===== src/rtl/mem_req_resp_port.sv =====
// mem_req_resp_port
//   DATA_W x 2**ADDR_W memory with a direct write port and a valid/ready read
//   port. Accepted reads capture the addressed word on the accept edge and
//   queue it, with its address, in a 2-entry in-order response buffer.
//   The array zeroes itself after reset and on a clear command.
//
// Ports
//   clk, rst                      clock, synchronous active-high reset
//   wr_en, wr_addr, wr_data       write port (honoured only when idle)
//   clr_start, busy               clear command (idle only) / clear in progress
//   rd_req_valid/ready/addr       read request channel
//   rd_resp_valid/ready/data/addr read response channel (head of buffer)
module mem_req_resp_port #(
    parameter int DATA_W = 8,
    parameter int ADDR_W = 8
) (
    input  logic              clk,
    input  logic              rst,
    input  logic              wr_en,
    input  logic [ADDR_W-1:0] wr_addr,
    input  logic [DATA_W-1:0] wr_data,
    input  logic              clr_start,
    output logic              busy,
    input  logic              rd_req_valid,
    output logic              rd_req_ready,
    input  logic [ADDR_W-1:0] rd_req_addr,
    output logic              rd_resp_valid,
    input  logic              rd_resp_ready,
    output logic [DATA_W-1:0] rd_resp_data,
    output logic [ADDR_W-1:0] rd_resp_addr
);

    localparam int              DEPTH    = 1 << ADDR_W;
    localparam logic [ADDR_W:0] LAST_PTR = (ADDR_W + 1)'(DEPTH - 1);

    typedef enum logic {
        CLEAR,
        IDLE
    } state_t;

    state_t            state_q, state_d;
    logic [ADDR_W:0]   ptr_q, ptr_d;

    logic [DATA_W-1:0] mem [DEPTH];
    logic              mem_we;
    logic [ADDR_W-1:0] mem_waddr;
    logic [DATA_W-1:0] mem_wdata;
    logic [DATA_W-1:0] rd_word;

    logic [DATA_W-1:0] buf_data_q [2];
    logic [DATA_W-1:0] buf_data_d [2];
    logic [ADDR_W-1:0] buf_addr_q [2];
    logic [ADDR_W-1:0] buf_addr_d [2];
    logic              head_q, head_d;
    logic              tail_q, tail_d;
    logic [1:0]        count_q, count_d;

    logic              push;
    logic              pop;

    // State register (plus buffer bookkeeping)
    always_ff @(posedge clk) begin
        if (rst) begin
            state_q    <= CLEAR;
            ptr_q      <= '0;
            head_q     <= 1'b0;
            tail_q     <= 1'b0;
            count_q    <= '0;
            buf_data_q <= '{default: '0};
            buf_addr_q <= '{default: '0};
        end else begin
            state_q    <= state_d;
            ptr_q      <= ptr_d;
            head_q     <= head_d;
            tail_q     <= tail_d;
            count_q    <= count_d;
            buf_data_q <= buf_data_d;
            buf_addr_q <= buf_addr_d;
        end
    end

    // Array has no reset of its own; the CLEAR sweep zeroes it.
    always_ff @(posedge clk) begin
        if (!rst && mem_we) begin
            mem[mem_waddr] <= mem_wdata;
        end
    end

    // Next-state logic
    always_comb begin
        state_d = state_q;
        ptr_d   = ptr_q;
        case (state_q)
            CLEAR: begin
                ptr_d = ptr_q + (ADDR_W + 1)'(1);
                if (ptr_q == LAST_PTR) begin
                    state_d = IDLE;
                end
            end
            IDLE: begin
                if (clr_start) begin
                    state_d = CLEAR;
                    ptr_d   = '0;
                end
            end
            default: state_d = CLEAR;
        endcase
    end

    // Output logic: registered-state functions only
    always_comb begin
        busy          = (state_q == CLEAR);
        rd_req_ready  = (state_q == IDLE) && (count_q != 2'd2);
        rd_resp_valid = (count_q != 2'd0);
        rd_resp_data  = buf_data_q[head_q];
        rd_resp_addr  = buf_addr_q[head_q];
    end

    // Write-port mux: the clear sweep owns the array while clearing
    always_comb begin
        mem_we    = 1'b0;
        mem_waddr = wr_addr;
        mem_wdata = wr_data;
        if (state_q == CLEAR) begin
            mem_we    = 1'b1;
            mem_waddr = ptr_q[ADDR_W-1:0];
            mem_wdata = '0;
        end else if (wr_en) begin
            mem_we = 1'b1;
        end
    end

    // The word is captured on the accept edge, so a same-edge write is not seen.
    assign rd_word = mem[rd_req_addr];

    // Response buffer
    always_comb begin
        push       = rd_req_valid && rd_req_ready;
        pop        = rd_resp_valid && rd_resp_ready;
        buf_data_d = buf_data_q;
        buf_addr_d = buf_addr_q;
        head_d     = head_q;
        tail_d     = tail_q;
        if (push) begin
            buf_data_d[tail_q] = rd_word;
            buf_addr_d[tail_q] = rd_req_addr;
            tail_d             = ~tail_q;
        end
        if (pop) begin
            head_d = ~head_q;
        end
        count_d = count_q + 2'(push) - 2'(pop);
    end

endmodule


===== config.mk =====
export PLATFORM = asap7
export DESIGN_NAME = mem_req_resp_port
export DESIGN_NICKNAME = d
export VERILOG_FILES = /design/src/rtl/mem_req_resp_port.sv
export SDC_FILE = /design/constraint.sdc
export NUM_CORES = 2
export LEC_CHECK = 0
export BUFFER_PORTS_ARGS = -buffer_cell BUFx2_ASAP7_75t_R
export CAP_MARGIN = 0
export CORE_ASPECT_RATIO = 1.4
export CORE_MARGIN = 1.2
export CORE_UTILIZATION = 36
export CORNER = BC
export CTS_BUF_LIST = BUFx16f_ASAP7_75t_R
export CTS_CLUSTER_SIZE = 40
export DETAILED_ROUTE_END_ITERATION = 10
export GPL_ROUTABILITY_DRIVEN = 0
export SYNTH_ARGS = -nofsm -noshare
export SYNTH_HDL_FRONTEND = slang
export SYNTH_SLANG_ARGS = --single-unit

===== constraint.sdc =====
# times in ps, capacitances in fF
create_clock -name clk -period 595 [get_ports clk]
set_input_delay 59.5 -clock clk [delete_from_list [all_inputs] [get_ports clk]]
set_output_delay 59.5 -clock clk [all_outputs]
set_load 1 [all_outputs]

==> impl_metrics.json <==
{
  "outcome": "completed",
  "crit_fanout": 50,
  "synth_area_per_cell_um2": 0.129,
  "initial_core_util_pct": 36.2,
  "worst-setup-path-type": "reg -> reg",
  "yosys_warnings": 1,
  "setup.worst_path.start": "state_q",
  "fmaxAchievable_mhz": 2160,
  "dr_total_vias": 98600,
  "die_area_um2": 4280,
  "synth_flop_cell": "DFFHQNx1",
  "tightest_slew_ps": 319,
  "place_area_um2": 1400,
  "area.growth.synth_to_final_pct": 0.746,
  "nets": 10500,
  "relSlewSlack_pct": 0.430,
  "drtIter0Drc": 2190,
  "core_area_um2": 3950,
  "period_share_pct": 77.9,
  "syn_nets": 11100,
  "first_global_vias": 84500,
  "clk_pin_slew_worst_paths_ps": 16,
  "final_area_um2": 1440,
  "grt_pass1_wl_mm": 54.7,
  "cts_root_buf": "BUFx16f",
  "max-cap-violations": 0,
  "worstSkewPairLatency_ps": 94,
  "synth_cell_types": 45,
  "rsz0062_at_grt": "no",
  "max-vdd-ir-drop_uv": 4030,
  "ys_seq_area_share_pct": 42.8,
  "grt_max_degree": 91,
  "min_period_ps": 464,
  "place_ws_ps": 120,
  "arrival_ps": 537,
  "ant_nets": 0,
  "fin_setup_tns_ps": 0,
  "antennaDiodeCount": 0,
  "drc": 0,
  "hpwl_mm": 24.0,
  "fin_ws_ps": 131,
  "postSynthCellCount": 11100,
  "r2r_start": "state_q",
  "cp-end-kind": "flop",
  "required_ps": 668,
  "cts_num_sinks": 2094,
  "post_cts_resized": 0,
  "fin_worst_skew_ps": 16.2,
  "setup_violations": 0,
  "clock_path_buffers": 3,
  "syn_area_um2": 1430,
  "power.leakage_uw": 0.967,
  "p_total_uw": 9880,
  "hold_class": "in -> reg",
  "gr-total-overflow": 0,
  "cts_tree": "built",
  "numPortBuffers": 48,
  "synth-seq-cells": 2094,
  "layout-drive-gt1-share_pct": 25.9,
  "powerDensity_nw_per_um2": 6860,
  "synthArstFlopShare_pct": 0,
  "cp-start-kind": "flop",
  "wirelength_mm": 38.8,
  "min_from": "wr_data[7]",
  "die_h_um": 76.9,
  "drtPass1Iterations": 4,
  "wire_per_inst_um": 3.42,
  "finalHoldViolations": 0,
  "grt_usage_pct": 10.4,
  "maxSlewViolCount": 0,
  "io-pin-count": 49,
  "rows": 275,
  "cts_buffers": 97,
  "viasPerCell": 8.70,
  "die_x_um": 55.6,
  "htreeDepth": 3
}
final cells by class:
class | instances | area, um2
Clock buffer | 106 | 34.0
Clock inverter | 72 | 5.16
Fill cell | 17600 | 2510
Inverter | 584 | 25.8
Multi-Input combinational cell | 7418 | 716
Sequential cell | 2094 | 611
Tap cell | 827 | 24.1
Timing Repair Buffer | 237 | 22.9
metrics by stage:
step | hold WS, ps | instances | util, %
after floorplan | 36.6 | 11100 | -
after global placement | 37.6 | 11100 | 35.4
after detailed placement | 37.9 | 11100 | 35.4
after CTS | 0.140 | 11300 | 36.4
after global routing | 15.3 | 11300 | 36.4
final | 25.2 | 11300 | 36.4
power breakdown:
| group | leakage (uW) | switching, uW | internal [uW] |
|---|---|---|---|
| combinational | 0.658 | 443 | 383 |
| clock | 0.0375 | 1920 | 1680 |
| sequential | 0.272 | 53.7 | 5390 |
path summary, 6_finish.rpt:
path	to	slack, ps	cells after the start
max	mem[117][2]	131	9
min reg2reg	mem[29][0]	38	1
min	mem[199][7]	25	3
max reg2reg	mem[117][2]	131	9
cell usage after synthesis, drive strengths merged (5+ instances only):
master	number	share of area, %
DFFHQN	2094	43
OA211	662	5.4
OAI21	116	0.95
INV	584	1.8
AO31	5	0.082
AND4	7	0.050
OR3	64	0.39
AO211	9	0.15
OAI22	9	0.092
OA21	933	6.7
AO33	35	0.36
AND2	316	1.9
OR4	111	0.79
AO22	15	0.14
OR2	287	1.8
AOI21	42	0.34
AND3	80	0.49
OA221	12	0.20
OA33	33	0.34
NOR2	1308	8.0
AO221	69	0.70
AO32	28	0.23
AOI211	128	1.6
NAND2	1457	8.9
BUF	1012	5.4
AO21	1665	10
critical path: stages, from the launching register on:
cell and delay [ps]:
DFFHQNx1 38, BUFx3 30, INVx3 43, NAND2x1 27
OAI21x1 23, AND2x2 33, AND2x2 21, BUFx6f 14
NAND2x1 108, OA21x2 33
flip-flops by register name, indices dropped and copies added (netlist names):
signal      flops
buf_addr_q     16
buf_data_q     16
count_q         2
head_q          1
mem          2048
ptr_q           9
state_q         1
tail_q          1
layout by cell type (no fill, tap or decap), drive strengths merged, types with 116 or more instances in the layout:
cell type	instances
AND2	316
AO21	1665
AOI211	128
BUF	343
DFFHQN	2094
INV	654
NAND2	1457
NOR2	1308
OA21	933
OA211	662
OAI21	116
OR2	287
cells by family (layout without fill, tap and decap cells):
kind of cell	after synthesis	in the layout	synth area share, %
compound gates	3776	3776	27.6
xor+xnor	4	4	0.0449
buf+inv	1596	999	7.15
flops	2094	2094	42.8
simple gates	3638	3638	22.5
metal layers:
metal  wire length [um]  vias up  share of wire, %  track usage [%]
M1                    -    35900                 -                -
M2                14400    56400                37             23.6
M3                20000     5946                52             23.0
M4                 3560      382               9.2             2.00
M5                  766        0               2.0             1.47
M6                    0        0                 0                0
M7                    0        -                 0                0
timing repair:
item                      in CTS  in global routing
hold buffers                  33                  0
hold endpoints to repair      60                  0
setup buffers                  0                  0
(Power assumes the default switching activity.)
